File: config.mk
export PLATFORM = asap7
export DESIGN_NAME = match_controller
export DESIGN_NICKNAME = d
export VERILOG_FILES = /design/src/rtl/match_controller.sv
export SDC_FILE = /design/constraint.sdc
export NUM_CORES = 1
export LEC_CHECK = 0
export ABC_AREA = 1
export BUFFER_PORTS_ARGS = -buffer_cell BUFx2_ASAP7_75t_R
export CAP_MARGIN = 20
export CORE_UTILIZATION = 55
export CORNER = BC
export CTS_CLUSTER_SIZE = 10
export DETAILED_ROUTE_END_ITERATION = 16
export GPL_TIMING_DRIVEN = 0
export PLACE_DENSITY = 0.77
export SYNTH_ARGS = -nofsm -noshare
export SYNTH_HDL_FRONTEND = slang
export SYNTH_SLANG_ARGS = --single-unit
File: constraint.sdc
# times in ps, capacitances in fF
create_clock -name clock -period 290 [get_ports clock]
set_clock_uncertainty 15 [all_clocks]
set_input_delay 58 -clock clock [delete_from_list [all_inputs] [get_ports clock]]
set_output_delay 58 -clock clock [all_outputs]
set_load 10 [all_outputs]
File: src/rtl/match_controller.sv
// Pong match sequencer: serve countdown, rally, point scoring and win detection.
// Everything freezes while enable is low; ball_run is the only decoded output.
module match_controller #(
    parameter int SCORE_WIDTH = 4,
    parameter int WIN_SCORE   = 7,
    parameter int SERVE_DELAY = 60,
    parameter int CNT_WIDTH   = 8
) (
    input  logic                   clock,
    input  logic                   reset,
    input  logic                   enable,
    input  logic                   frame_tick,
    input  logic                   goal_left,
    input  logic                   goal_right,
    output logic [SCORE_WIDTH-1:0] score_left,
    output logic [SCORE_WIDTH-1:0] score_right,
    output logic                   ball_run,
    output logic                   ball_reset,
    output logic                   serve_dir,
    output logic                   game_over,
    output logic                   winner
);

    typedef enum logic [1:0] {
        ST_SERVE = 2'd0,
        ST_PLAY  = 2'd1,
        ST_POINT = 2'd2,
        ST_OVER  = 2'd3
    } state_t;

    localparam logic [SCORE_WIDTH-1:0] LP_WIN   = SCORE_WIDTH'(WIN_SCORE);
    localparam logic [CNT_WIDTH-1:0]   LP_DELAY = CNT_WIDTH'(SERVE_DELAY);
    localparam logic [CNT_WIDTH-1:0]   LP_ONE   = CNT_WIDTH'(1);

    state_t                 r_state, w_state_nxt;
    logic [CNT_WIDTH-1:0]   r_cnt, w_cnt_nxt;
    logic [SCORE_WIDTH-1:0] r_score_l, w_score_l_nxt;
    logic [SCORE_WIDTH-1:0] r_score_r, w_score_r_nxt;
    logic                   r_ball_reset, w_ball_reset_nxt;
    logic                   r_serve_dir, w_serve_dir_nxt;
    logic                   r_game_over, w_game_over_nxt;
    logic                   r_winner, w_winner_nxt;

    always_ff @(posedge clock) begin
        if (reset) begin
            r_state      <= ST_SERVE;
            r_cnt        <= LP_DELAY;
            r_score_l    <= '0;
            r_score_r    <= '0;
            r_ball_reset <= 1'b0;
            r_serve_dir  <= 1'b0;
            r_game_over  <= 1'b0;
            r_winner     <= 1'b0;
        end else begin
            r_state      <= w_state_nxt;
            r_cnt        <= w_cnt_nxt;
            r_score_l    <= w_score_l_nxt;
            r_score_r    <= w_score_r_nxt;
            r_ball_reset <= w_ball_reset_nxt;
            r_serve_dir  <= w_serve_dir_nxt;
            r_game_over  <= w_game_over_nxt;
            r_winner     <= w_winner_nxt;
        end
    end

    always_comb begin
        w_state_nxt      = r_state;
        w_cnt_nxt        = r_cnt;
        w_score_l_nxt    = r_score_l;
        w_score_r_nxt    = r_score_r;
        w_ball_reset_nxt = r_ball_reset;
        w_serve_dir_nxt  = r_serve_dir;
        w_game_over_nxt  = r_game_over;
        w_winner_nxt     = r_winner;

        if (enable) begin
            // ball_reset is only ever raised on the POINT->SERVE edge
            w_ball_reset_nxt = 1'b0;
            case (r_state)
                ST_SERVE: begin
                    if (frame_tick) begin
                        if (r_cnt == LP_ONE) w_state_nxt = ST_PLAY;
                        else                 w_cnt_nxt   = r_cnt - 1'b1;
                    end
                end
                ST_PLAY: begin
                    // simultaneous goals are treated as noise and dropped
                    if (goal_left && !goal_right) begin
                        if (r_score_r < LP_WIN) w_score_r_nxt = r_score_r + 1'b1;
                        w_serve_dir_nxt = 1'b0;
                        w_state_nxt     = ST_POINT;
                    end else if (goal_right && !goal_left) begin
                        if (r_score_l < LP_WIN) w_score_l_nxt = r_score_l + 1'b1;
                        w_serve_dir_nxt = 1'b1;
                        w_state_nxt     = ST_POINT;
                    end
                end
                ST_POINT: begin
                    if (r_score_r == LP_WIN || r_score_l == LP_WIN) begin
                        w_state_nxt     = ST_OVER;
                        w_game_over_nxt = 1'b1;
                        w_winner_nxt    = (r_score_r == LP_WIN);
                    end else begin
                        w_state_nxt      = ST_SERVE;
                        w_cnt_nxt        = LP_DELAY;
                        w_ball_reset_nxt = 1'b1;
                    end
                end
                ST_OVER: begin
                end
                default: begin
                    w_state_nxt      = ST_SERVE;
                    w_cnt_nxt        = LP_DELAY;
                    w_score_l_nxt    = '0;
                    w_score_r_nxt    = '0;
                    w_ball_reset_nxt = 1'b0;
                    w_serve_dir_nxt  = 1'b0;
                    w_game_over_nxt  = 1'b0;
                    w_winner_nxt     = 1'b0;
                end
            endcase
        end
    end

    assign score_left  = r_score_l;
    assign score_right = r_score_r;
    assign ball_run    = (r_state == ST_PLAY) && enable;
    assign ball_reset  = r_ball_reset;
    assign serve_dir   = r_serve_dir;
    assign game_over   = r_game_over;
    assign winner      = r_winner;

endmodule

# == Word level (Yosys, flattened, before mapping) ==
# Cells that the tools add are included.
# Widths: inputs -> output; s select.
# op_classes
n_shift,0
reduce_logical,16
n_lt_le_gt_ge,2
n_div,0
n_addsub,3
muxes,14
bitwise,1
n_mul,0
n_eq_ne,10
# op_table
operator,n
$mux 8,3
$pmux 8 s2,1
$reduce_and 5->1,3
$mux 2,5
$add 4x1->4 const B,2
$eq 4x3->1 const B,2
$eq 8x1->1 const B,1
$lt 4x3->1 const B,2
$ne 2x2->1 const B,4
$sub 8x1->8 const B,1
$pmux 2 s3,1
$reduce_and 3->1,2
$mux 1,4
$reduce_and 4->1,1
$reduce_bool 2->1,2
$logic_and 1x1->1,3
$ne 3x3->1 const B,1
$reduce_bool 3->1,1
$eq 2x1->1 const B,1
$eq 2x2->1 const B,1
$logic_not 1->1,2
$logic_not 2->1,1
$logic_or 1x1->1,1
$not 1->1,1
# word_totals
regBits,22
latchBits,0
mem_bits_ro,0
memories,0
in_bits,6
ram_bits,0
wordCells,54

# == Longest topological paths before layout ==
# Gate-level depths: netlist of the first run.
# logic_depth
depth_word,5
mapped_depth,10
depth_no_buf,9

# == Worst setup path after synthesis of the first run ==
# No wires, ideal clock.
# synth_timing
kind,reg2reg
from,register r_state[0]
to,register r_score_r[1] (netlist: score_right[1])
setup_slack_ps,94.7
t_required_ps,261.0
stages_incl_launch_ff,7
n_path_buf,0
arrival_ps,166.3
synth_period_minus_slack_ps,195.3
cell_sequence,DFFHQNx1 -> INVx1 -> NAND2x1 -> NOR2x2 -> AND3x4 -> AO21x1 -> AOI21x1
# synth_between
elab_chain_cells,2
# synth_lines
element,line_no,rtl
from (decl),35,"state_t r_state, w_state_nxt;"
from (signal assigned),55,r_state <= w_state_nxt;
$eq 2x1->1,79,case (r_state)
$reduce_and 4->1 (no source line),n/a,
to (signal assigned),58,r_score_r <= w_score_r_nxt;
to (decl),38,"logic [SCORE_WIDTH-1:0] r_score_r, w_score_r_nxt;"
# Every way passes these cells.
# A chain may end at the register's enable or synchronous reset.

# == Worst setup path after layout of the first run ==
# layout_timing
from,register r_state[0]
to,output port ball_run
# layout_between
elab_chain_cells,2
# layout_lines
element,line_no,rtl
$eq 2x1->1,127,assign ball_run = (r_state == ST_PLAY) && enable;
$logic_and 1x1->1,127,
to (decl),17,"output logic ball_run,"
# Every way passes these cells.

==> results of run 1 <==
## power groups by stage
stage | sequential, mW | clock [mW] | combinational [mW]
after floorplan | 0.124 | 0 | 0.0342
after global placement | 0.124 | 0 | 0.0392
final | 0.119 | 0.0584 | 0.0398
after CTS | 0.119 | 0.0593 | 0.0399
after global routing | 0.120 | 0.0626 | 0.0413
after detailed placement | 0.124 | 0 | 0.0399
## final cells by class
cell class | instances | area, sq um | share of cell area
clock buffer | 4 | 0.335 | 0.0132
inverter | 34 | 1.68 | 0.0659
multi-input combinational | 125 | 13.8 | 0.542
timing repair buffer | 18 | 1.31 | 0.0516
sequential | 22 | 6.42 | 0.252
buffer | 5 | 0.583 | 0.0229
tap | 46 | 1.34 | 0.0527
## metal layers
metal / GRT usage / up-vias / routed length (um)
M4: 0.0186 / 15 / 21
M3: 0.145 / 53 / 178
M2: 0.143 / 781 / 138
M1: - / 627 / -
M7: 0 / - / 0
M5: 0.0265 / 0 / 15
M6: 0 / 0 / 0
## cells by family (layout without fill, tap and decap cells)
family | Yosys count | after routing
simple gates | 80 | 80
buf+inv | 39 | 61
flops | 22 | 22
compound gates | 43 | 43
xor+xnor | 2 | 2
## synth_stat cells
library cell,instances,area share
INVx5,1,0.0045
BUFx6f,3,0.019
NAND2x2,7,0.045
AND3x4,1,0.0091
NAND3x1,10,0.071
BUFx2,2,0.0065
AND3x1,7,0.027
AO21x1,6,0.023
XOR2x2,2,0.014
NOR2x1,18,0.070
AOI221x1,1,0.0091
OAI21x1,15,0.078
INVx2,3,0.0078
INVx3,3,0.0097
NOR2x2,4,0.026
DFFHQNx1,22,0.29
NAND2x1,25,0.097
NOR3x1,2,0.014
AOI21x1,14,0.073
OA21x2,7,0.032
INVx1,27,0.053
AND2x2,6,0.023
## metrics by stage
step	instances	setup slack (ps)	power, mW	utilization	hold slack, ps
3_5_place_dp	250	74.3	0.164	0.640	22.6
4_1_cts	254	39.1	0.219	0.648	23.8
6_report	254	39.5	0.218	0.648	23.5
3_3_place_gp	250	76.0	0.163	0.640	21.3
2_1_floorplan	186	94.7	0.158	-	20.4
5_1_grt	254	29.4	0.224	0.648	25.6
## sequential cells by signal, summed over array words and instances (netlist names)
register	flops
serve_dir	1
game_over	1
winner	1
score_left	4
r_cnt	8
r_state	2
ball_reset	1
score_right	4
## how the worst max path moves through the flow
stage	from	cells past startpoint	to
6_report	r_state[0]$_SDFFE_PP0P_	4	ball_run
5_1_grt	r_state[0]$_SDFFE_PP0P_	4	ball_run
4_1_cts	r_state[0]$_SDFFE_PP0P_	4	ball_run
3_5_place_dp	enable	7	r_cnt[5]$_SDFFE_PP1P_
3_3_place_gp	enable	7	r_cnt[5]$_SDFFE_PP1P_
2_1_floorplan	r_state[0]$_SDFFE_PP0P_	6	score_right[1]$_SDFFE_PP0P_
==> key figures, run 1 <==
Clock network
  – Skew-Pair Late Insertion Delay: 35 ps
  – H-Tree Depth: 1
  – CTS sink cnt: 22
  – Clock transition at path regs: 28 ps
  – CTS max path bufs: 2
  – Root Driver: BUFx2
  – Setup bufs post-CTS: 0
  – CTS Hold Bufs: 0
  – Num CTS Buffers: 3
  – CTS tree: built
  – Post-cts sizing count: 0

Worst setup path
  – Worst setup SP type: flop
  – R2R cell count: 6
  – Worst path arrival time: 177 ps
  – Critical path's slowest cell: DFFHQNx1
  – Crit path largest cell delay: 62 ps
  – Worst-path cell chain: INVx1 -> NAND2x1 -> NOR2x2 -> BUFx2
  – R2R Setup Slk: 88 ps
  – R2r startpoint: r_state[0]$_SDFFE_PP0P_
  – WP data required: 217 ps
  – CP max FO: 6
  – CP top delay family: flip-flops
  – Worst Setup End Kind: output port
  – Worst reg2reg endpoint: r_cnt[1]$_SDFFE_PP0P_
  – Buffers & Inverters on Critical Path: 2
  – CP Class: flop to output port

STA
  – Slew margin rel.: 0.816
  – Max Clock Freq: 3990 MHz
  – Tcrit/Tclk final: 0.864
  – Setup TNS: 0 ps
  – Max Slew Vio Count: 0
  – RSZ-0062 raised after global routing: false
  – Shortest period the worst path allows: 250 ps
  – Final setup viols: 0
  – Worst Tran Pin Value: 58.8 ps
  – Final hold violations: 0

Floorplanning
  – I/O Pins: 19
  – Die W: between 8 and 9 um
  – Core ar.: approximately 39 sq um
  – Starting Density: 0.572
  – Die height: 8.39 um
  – # rows: 23
  – DIE AREA: 70.4 sq um

Placement
  – GPL Wtd Cong: between 0.5 and 0.6
  – Detailed Place HPWL: 285 um
  – Dpl cell area: 25.1 sq um
  – IO buf count: 18

Yosys
  – Syn_nets: 192
  – Cell variety after synth: 22
  – Largest family of logic cells by synthesized area: simple AND/OR/NAND/NOR gates
  – Mapped Cells: 186
  – Adder-cell share of the synthesized area: 0
  – Xor and xnor fraction of the mapped netlist area: 0.0143
  – Compound-gate portion of the synthesized area: 0.215
  – Simple-gate share of the synthesized area: 0.384
  – Register area share after synthesis: 0.286
  – Synth Warn #: 1
  – Synthesized flop and latch total: 22
  – Post-Syn Area per Cell: 0.121 sq um
  – Mapped cell area: 22.5 sq um

Finish
  – Final Instance Area: 25.4 sq um
  – Most common cell after layout, fill and taps aside: INVx1
  – Final nets: 215
  – Layout area overhead: 13.3%
  – Fillers: 226
  – N_diodes: 0
  – Most frequent cells in the layout: INVx1, NAND2x1, BUFx2
  – Share of layout cells above drive strength 1: 0.293

Power
  – Worst vdd rail ir drop: between 3 and 4 mV
  – LEAKAGE: 16.1 nW
  – Clock power share: 0.268
  – Sequential power share: 0.549
  – Switching share of power: 0.294
  – Comb pwr share: 0.183
  – Switching Power: 64.1 uW
  – PwrDens: 8550 nW/um^2
  – P_int: 154 uW

Route
  – First-pass detailed-route iteration total: 2
  – Routed vias/inst: a little under 6
  – WL final: 353 um
  – Initial DRC count: 30
  – Via count: 1,476
  – DRC: 0
  – Drt wl/cell: 1.39 um
  – Post-DRT Antenna Nets: 0

GRT
  – Vias in the first global route: 1,503
  – Total grt overflow: 0
  – All-Layer GR Usage: 0.0684
  – Pin count of the biggest net entering global routing: 13
  – First-pass GRT wire length: roughly 620 um

Hold path
  – Worst Hold End: game_over$_SDFFE_PP0P_
  – Hold path depth: 1
  – Hold WC Path Type: flop to flop
  – Min-Delay Startpoint: game_over$_SDFFE_PP0P_

Run status
  – Status: finished, final reports clean

Flow run
  – # Max-Cap Violations: 0
Power figures use the tool's default switching activity.
==> run 2, diff against run 1 <==
--- a/config.mk
+++ b/config.mk
@@ -14,6 +14,7 @@
 export DETAILED_ROUTE_END_ITERATION = 16
 export GPL_TIMING_DRIVEN = 0
 export PLACE_DENSITY = 0.77
+export SETUP_SLACK_MARGIN = 50.0
 export SYNTH_ARGS = -nofsm -noshare
 export SYNTH_HDL_FRONTEND = slang
 export SYNTH_SLANG_ARGS = --single-unit
==> constraint.sdc (replaced) <==
# times in ps, capacitances in fF
create_clock -name clock -period 290 [get_ports clock]
set_clock_uncertainty 15 [all_clocks]
set_input_delay 58 -clock clock [delete_from_list [all_inputs] [get_ports clock]]
set_output_delay 58 -clock clock [all_outputs]
set_load 1 [all_outputs]
==> key figures, run 2 (synthesis gave the netlist of run 1 again) <==
Run status
  – Status: finished, final reports clean

Hold path
  – Hold WC Path Type: flop to flop
  – Hold path depth: 1 (unchanged)

Power
  – P_int: 154 uW (about the same)
  – Comb pwr share: 0.179 (-0.004)
  – Switching Power: 63.0 uW (-1.8%)
  – PwrDens: 8420 nW/um^2 (-1.6%)
  – Worst vdd rail ir drop: 3.20 mV (about the same)
  – LEAKAGE: 16.6 nW (+3.2%)
  – Clock power share: 0.269 (about the same)
  – Power, Total: 217 uW (-0.52%)
  – Switching share of power: 0.291 (-0.00364)
  – Sequential power share: 0.552 (+0.003)

Placement
  – Dpl cell area: 25.1 sq um (unchanged)
  – GPL Wtd Cong: 0.527 (unchanged)
  – IO buf count: 18 (unchanged)
  – Place WS: 74.3 ps (unchanged)
  – Placed Cells: 250 (unchanged)
  – Detailed Place HPWL: 285 um (unchanged)

Finish
  – Fillers: 225 (-0.44%)
  – Layout area overhead: 14.5%
  – Number of flip-flops in the largest register: 8 (unchanged)
  – Finished Core Util: 0.656 (+0.00706)
  – Fin cells: 257 (+1.2%)
  – Area of the multi-input gates: 13.8 sq um (unchanged)
  – N_diodes: 0 (unchanged)
  – Final Instance Area: 25.7 sq um (+1.1%)
  – FF/Latch Area: 6.43 sq um (+0.23%)
  – Final nets: 218 (+1.4%)
  – Most frequent cells in the layout: INVx1, NAND2x1, BUFx2
  – Top register by number of flip-flops: r_cnt
  – Most common cell after layout, fill and taps aside: INVx1
  – Share of layout cells above drive strength 1: 0.308 (+0.0148)

STA
  – Slew margin rel.: 0.817 (about the same)
  – Final hold violations: 0 (unchanged)
  – Max Clock Freq: 4460 MHz (+12%)
  – RSZ-0062 raised after global routing: false
  – Shortest period the worst path allows: 224 ps (-26.2 ps)
  – Max Slew Vio Count: 0 (unchanged)
  – Worst Tran Pin Value: 58.6 ps (-0.252 ps)
  – Setup slack after layout: 65.7 ps (+26.2 ps)
  – Final setup viols: 0 (unchanged)
  – Setup TNS: 0 ps (unchanged)
  – Tcrit/Tclk final: 0.774 (-0.0902)
  – WHS: 23.4 ps (-0.0766 ps)

Clock network
  – CTS sink cnt: 22 (unchanged)
  – Clock transition at path regs: 27 ps (about the same)
  – CTS max path bufs: 2 (unchanged)
  – Root Driver: BUFx2
  – CTS Hold Bufs: 0 (unchanged)
  – Skew-Pair Late Insertion Delay: 35 ps (about the same)
  – Num CTS Buffers: 3 (unchanged)
  – H-Tree Depth: 1 (unchanged)
  – CTS tree: built

Flow run
  – # Max-Cap Violations: 0 (unchanged)

GRT
  – Pin count of the biggest net entering global routing: 13 (unchanged)
  – Vias in the first global route: 1,503 (unchanged)
  – First-pass GRT wire length: 615 um (unchanged)
  – Total grt overflow: 0 (unchanged)
  – All-Layer GR Usage: 0.0684 (unchanged)

Route
  – Via count: 1,487 (+0.75%)
  – WL final: 354 um (+0.28%)
  – DRC: 0 (unchanged)
  – Drt wl/cell: 1.38 um (-0.89%)
  – Post-DRT Antenna Nets: 0 (unchanged)
  – Initial DRC count: 28 (-6.7%)
  – Routed vias/inst: 5.79 (-0.43%)
  – First-pass detailed-route iteration total: 2 (unchanged)

Worst setup path
  – CP max FO: 6 (unchanged)
  – Worst setup SP type: flop
  – Worst Setup End Kind: output port
  – WP data required: 217 ps (about the same)
  – Worst path arrival time: 151 ps (-26 ps)
  – CP Class: flop to output port
  – R2R cell count: 7 (+1)

Floorplanning
  – DIE AREA: 70.4 sq um (unchanged)
  – Starting Density: 0.572 (unchanged)
  – Core ar.: 39.2 sq um (unchanged)
  – Die height: 8.39 um (unchanged)
  – I/O Pins: 19 (unchanged)
  – # rows: 23 (unchanged)
  – Die W: 8.39 um (unchanged)
## run 2: critical path: stages (launching register included)
cell and delay (ps):
DFFHQNx1 41, BUFx6f 18, NAND2x1 19, NOR2x2 18, BUFx2 18
## run 2: layout make-up
type,count,share of cell area
Timing Repair Buffer,21,0.0612
Sequential cell,22,0.250
Inverter,34,0.0652
Clock buffer,4,0.0130
Tap cell,46,0.0522
Multi-Input combinational cell,125,0.536
Buffer,5,0.0227
## run 2: power by group through the flow
stage | Clock, mW | Combinational (mW) | Sequential, mW
3_3_place_gp | 0 | 0.0383 | 0.124
5_1_grt | 0.0626 | 0.0404 | 0.120
2_1_floorplan | 0 | 0.0333 | 0.124
3_5_place_dp | 0 | 0.0389 | 0.124
6_report | 0.0582 | 0.0388 | 0.119
4_1_cts | 0.0593 | 0.0390 | 0.119
## run 2: final timing paths
| kind | from | endpoint | slack (ps) |
|---|---|---|---|
| min reg2reg | game_over$_SDFFE_PP0P_ | game_over$_SDFFE_PP0P_ | 23 |
| max | r_state[1]$_SDFFE_PP0P_ | ball_run | 66 |
| min | game_over$_SDFFE_PP0P_ | game_over$_SDFFE_PP0P_ | 23 |
| max reg2reg | r_state[0]$_SDFFE_PP0P_ | r_cnt[1]$_SDFFE_PP0P_ | 91 |
## run 2: what timing repair did
| action | 4_1_cts | 5_1_grt |
|---|---|---|
| resized for setup | 0 | 1 |
| setup buffers | 0 | 3 |
| setup endpoints to repair | 0 | 1 |
## run 2: metal layers
layer	global-route usage	wire [um]	vias to the layer above
M1	-	-	633
M2	0.143	139	791
M3	0.145	179	48
M4	0.0186	20	15
M5	0.0265	15	0
M6	0	0	0
M7	0	0	-
==> run 3, diff against run 2 <==
--- a/config.mk
+++ b/config.mk
@@ -5,7 +5,7 @@
 export SDC_FILE = /design/constraint.sdc
 export NUM_CORES = 1
 export LEC_CHECK = 0
-export ABC_AREA = 1
+export ABC_AREA = 0
 export BUFFER_PORTS_ARGS = -buffer_cell BUFx2_ASAP7_75t_R
 export CAP_MARGIN = 20
 export CORE_UTILIZATION = 55
@@ -13,7 +13,7 @@
 export CTS_CLUSTER_SIZE = 10
 export DETAILED_ROUTE_END_ITERATION = 16
 export GPL_TIMING_DRIVEN = 0
-export PLACE_DENSITY = 0.77
+export PLACE_DENSITY = 0.78
 export SETUP_SLACK_MARGIN = 50.0
 export SYNTH_ARGS = -nofsm -noshare
 export SYNTH_HDL_FRONTEND = slang
==> constraint.sdc (replaced) <==
# times in ps, capacitances in fF
create_clock -name clock -period 233 [get_ports clock]
set_clock_uncertainty 15 [all_clocks]
set_input_delay 46.6 -clock clock [delete_from_list [all_inputs] [get_ports clock]]
set_output_delay 46.6 -clock clock [all_outputs]
set_load 1 [all_outputs]
==> key figures, run 3 <==
Power
  – P_int: 176 uW (+15%)
  – Sequential power share: 0.600 (+0.048)
  – Worst vdd rail ir drop: 7.47 mV (+130%)
  – Comb pwr share: 0.118 (-0.061)
  – PwrDens: 11,000 nW/um^2 (+31%)
  – Switching Power: 66.8 uW (+6.1%)
  – LEAKAGE: 15.3 nW (-7.8%)
  – Switching share of power: 0.275 (-0.0160)
  – Clock power share: 0.282 (+0.013)

Yosys
  – Synth area leader: DFFHQNx1
  – Syn_nets: 149 (-22%)
  – Mapped cell area: 17.4 sq um (-23%)
  – Cell variety after synth: 29 (+32%)
  – Mapped Cells: 143 (-23%)
  – Post-synth top area share: 0.370 (+0.0840)
  – Synthesized flop and latch total: 22 (unchanged)
  – Post-synth top cells: INVx1, DFFHQNx1, OR3x1
  – Post-Syn Area per Cell: 0.121 sq um (+0.51%)
  – Register area share after synthesis: 0.370 (+0.0840)
  – Ys flop type: DFFHQNx1
  – Top cells by area, synth: DFFHQNx1, INVx1, OR3x1
  – Cell with the most instances after synthesis: INVx1
  – Post-synth ARST share: 0 (unchanged)
  – Synth Warn #: 1 (unchanged)

Route
  – Via count: 1,467 (-1.3%)
  – M4 wire length: 40 um (+100%)
  – First-pass detailed-route iteration total: 2 (unchanged)
  – Initial DRC count: 52 (+86%)
  – DRC: 0 (unchanged)
  – M2 Wirelength: 131 um (-5.8%)
  – Drt wl/cell: 1.64 um (+19%)
  – Routed vias/inst: 6.58 (+14%)
  – Post-DRT Antenna Nets: 0 (unchanged)
  – WL final: 366 um (+3.4%)
  – M3 WL post-DR: 187 um (+4.5%)

Floorplanning
  – # rows: 20 (-13%)
  – Die W: 7.62 um (-9.2%)
  – DIE AREA: 58.0 sq um (-18%)
  – Die height: 7.62 um (-9.2%)
  – I/O Pins: 19 (unchanged)
  – Starting Density: 0.578 (+0.00539)
  – Core ar.: 30.0 sq um (-23%)

Clock network
  – CTS tree: built
  – Skew-Pair Late Insertion Delay: 36 ps (about the same)
  – Root Driver: BUFx2
  – CTS Hold Bufs: 0 (unchanged)
  – CTS max path bufs: 2 (unchanged)
  – Num CTS Buffers: 3 (unchanged)
  – H-Tree Depth: 1 (unchanged)
  – CTS sink cnt: 22 (unchanged)
  – Clock transition at path regs: 30 ps (+3 ps)

Finish
  – Final Instance Area: 22.1 sq um (-14%)
  – Final nets: 190 (-13%)
  – Most common cell after layout, fill and taps aside: BUFx2
  – Share of layout cells above drive strength 1: 0.399 (+0.0909)
  – Top register by number of flip-flops: r_cnt
  – Number of flip-flops in the largest register: 8 (unchanged)
  – N_diodes: 0 (unchanged)
  – Most frequent cells in the layout: BUFx2, INVx1, BUFx3, DFFHQNx1, OR3x1
  – Fin cells: 223 (-13%)
  – Fillers: 149 (-34%)
  – Layout area overhead: 27.4%

Worst setup path
  – Worst Setup End Kind: flop
  – WP data required: 246 ps (+29 ps)
  – Crit path largest cell delay: 51 ps (+10 ps)
  – Critical path's slowest cell: DFFHQNx1
  – Critical Path Most Common Cell: OR5x1
  – Worst-path cell chain: NAND3x1 -> OR5x1 -> AOI22x1 -> OR5x1 -> AO221x2
  – Worst path arrival time: 211 ps (+59 ps)
  – CP top delay family: simple AND/OR/NAND/NOR gates
  – Buffers & Inverters on Critical Path: 0 (-2)
  – CP Class: flop to flop
  – Worst setup SP type: flop
  – CP max FO: 5 (-1)

STA
  – Slew margin rel.: 0.811 (-0.00604)
  – Max Slew Vio Count: 0 (unchanged)
  – Final hold violations: 0 (unchanged)
  – Shortest period the worst path allows: 197 ps
  – RSZ-0062 raised after global routing: true
  – Final setup viols: 0 (unchanged)
  – Max Clock Freq: 5070 MHz
  – Worst Tran Pin Value: 60.5 ps (+1.93 ps)
  – Setup TNS: 0 ps (unchanged)
  – Tcrit/Tclk final: 0.847

Placement
  – Placed Cells: 200 (-20%)
  – Detailed Place HPWL: 238 um (-16%)
  – GPL Wtd Cong: 0.500 (-5.1%)
  – IO buf count: 17 (-1)
  – Dpl cell area: 19.8 sq um (-21%)

GRT
  – Pin count of the biggest net entering global routing: 14 (+1)
  – Total grt overflow: 0 (unchanged)
  – First-pass GRT wire length: 601 um (-2.3%)
  – Vias in the first global route: 1,356 (-9.8%)
  – All-Layer GR Usage: 0.0773 (+0.00892)

Run status
  – Status: finished, final reports clean

Flow run
  – # Max-Cap Violations: 0 (unchanged)

Hold path
  – Hold WC Path Type: primary input to flop
[run 3: cell types whose count changed after synthesis, moves of 4 or more]
cell | previous run | this run
OR3x1 | 0 | 11
NAND2x2 | 7 | 0
NAND3x1 | 10 | 1
AND4x1 | 0 | 4
AOI21x1 | 14 | 6
OR5x1 | 0 | 4
OAI21x1 | 15 | 4
NOR2x1 | 18 | 8
NAND2x1 | 25 | 8
[run 3: worst register-to-register path, stage by stage (launching register included)]
cell      delay (ps)
DFFHQNx1          51
NAND3x1           12
OR5x1             41
AOI22x1           28
OR5x1             21
AO221x2           21
[run 3: worst paths after layout]
kind | to | slack (ps) | depth (start not counted) | startpoint
min reg2reg | score_left[3]$_SDFFE_PP0P_ | 27 | 1 | score_left[3]$_SDFFE_PP0P_
max | r_cnt[4]$_SDFFE_PP1P_ | 36 | 5 | r_cnt[3]$_SDFFE_PP1P_
min | r_cnt[6]$_SDFFE_PP0P_ | 13 | 3 | reset
max reg2reg | r_cnt[4]$_SDFFE_PP1P_ | 36 | 5 | r_cnt[3]$_SDFFE_PP1P_
[run 3: repair_timing]
item                       in CTS  in global routing
gates cloned                    1                  0
setup endpoints to repair      16                 15
setup buffers                  14                  4
hold endpoints to repair        0                  0
gates resized for setup         9                  2
pin swaps                      12                  6
[run 3: layer usage]
| layer | part of all wire | up-vias | global-route usage |
|---|---|---|---|
| M5 | 0.019 | 0 | 0.0123 |
| M7 | 0 | - | 0 |
| M4 | 0.11 | 14 | 0.0226 |
| M3 | 0.51 | 110 | 0.170 |
| M6 | 0 | 0 | 0 |
| M1 | - | 577 | - |
| M2 | 0.36 | 766 | 0.168 |
[run 3: final cells by class]
cell class | instances | area (sq um) | area share
Inverter | 27 | 1.25 | 0.0567
Multi-Input combinational cell | 90 | 9.62 | 0.435
Sequential cell | 22 | 6.47 | 0.293
Tap cell | 40 | 1.17 | 0.0528
Clock buffer | 3 | 0.219 | 0.00989
Clock inverter | 1 | 0.0729 | 0.00330
Timing Repair Buffer | 35 | 2.87 | 0.130
Buffer | 5 | 0.423 | 0.0191
[run 3: cell families after synthesis]
kind of cell | Yosys count | synth area share
DFF | 22 | 0.370
AOI/OAI and AO/OA | 32 | 0.227
xor gates and xnor gates | 1 | 0.00924
and+or+nand+nor | 56 | 0.303
buffers and inverters | 32 | 0.0908
[run 3: metrics by stage]
step | total power, mW | setup slack (ps) | utilization | hold WS, ps
final | 0.243 | 35.7 | 0.736 | 13.1
after global routing | 0.248 | 33.2 | 0.736 | 13.4
after CTS | 0.242 | 37.2 | 0.723 | 13.7
after detailed placement | 0.177 | 16.9 | 0.659 | 23.6
after global placement | 0.177 | 20.4 | 0.659 | 23.3
after floorplan | 0.172 | 29.0 | - | 22.0
[run 3: power by group through the flow]
stage / Clock [mW] / Sequential [mW] / Combinational (mW)
after floorplan: 0 / 0.152 / 0.0203
after global routing: 0.0720 / 0.146 / 0.0297
after global placement: 0 / 0.152 / 0.0246
final: 0.0685 / 0.146 / 0.0287
after detailed placement: 0 / 0.152 / 0.0250
after CTS: 0.0679 / 0.146 / 0.0282
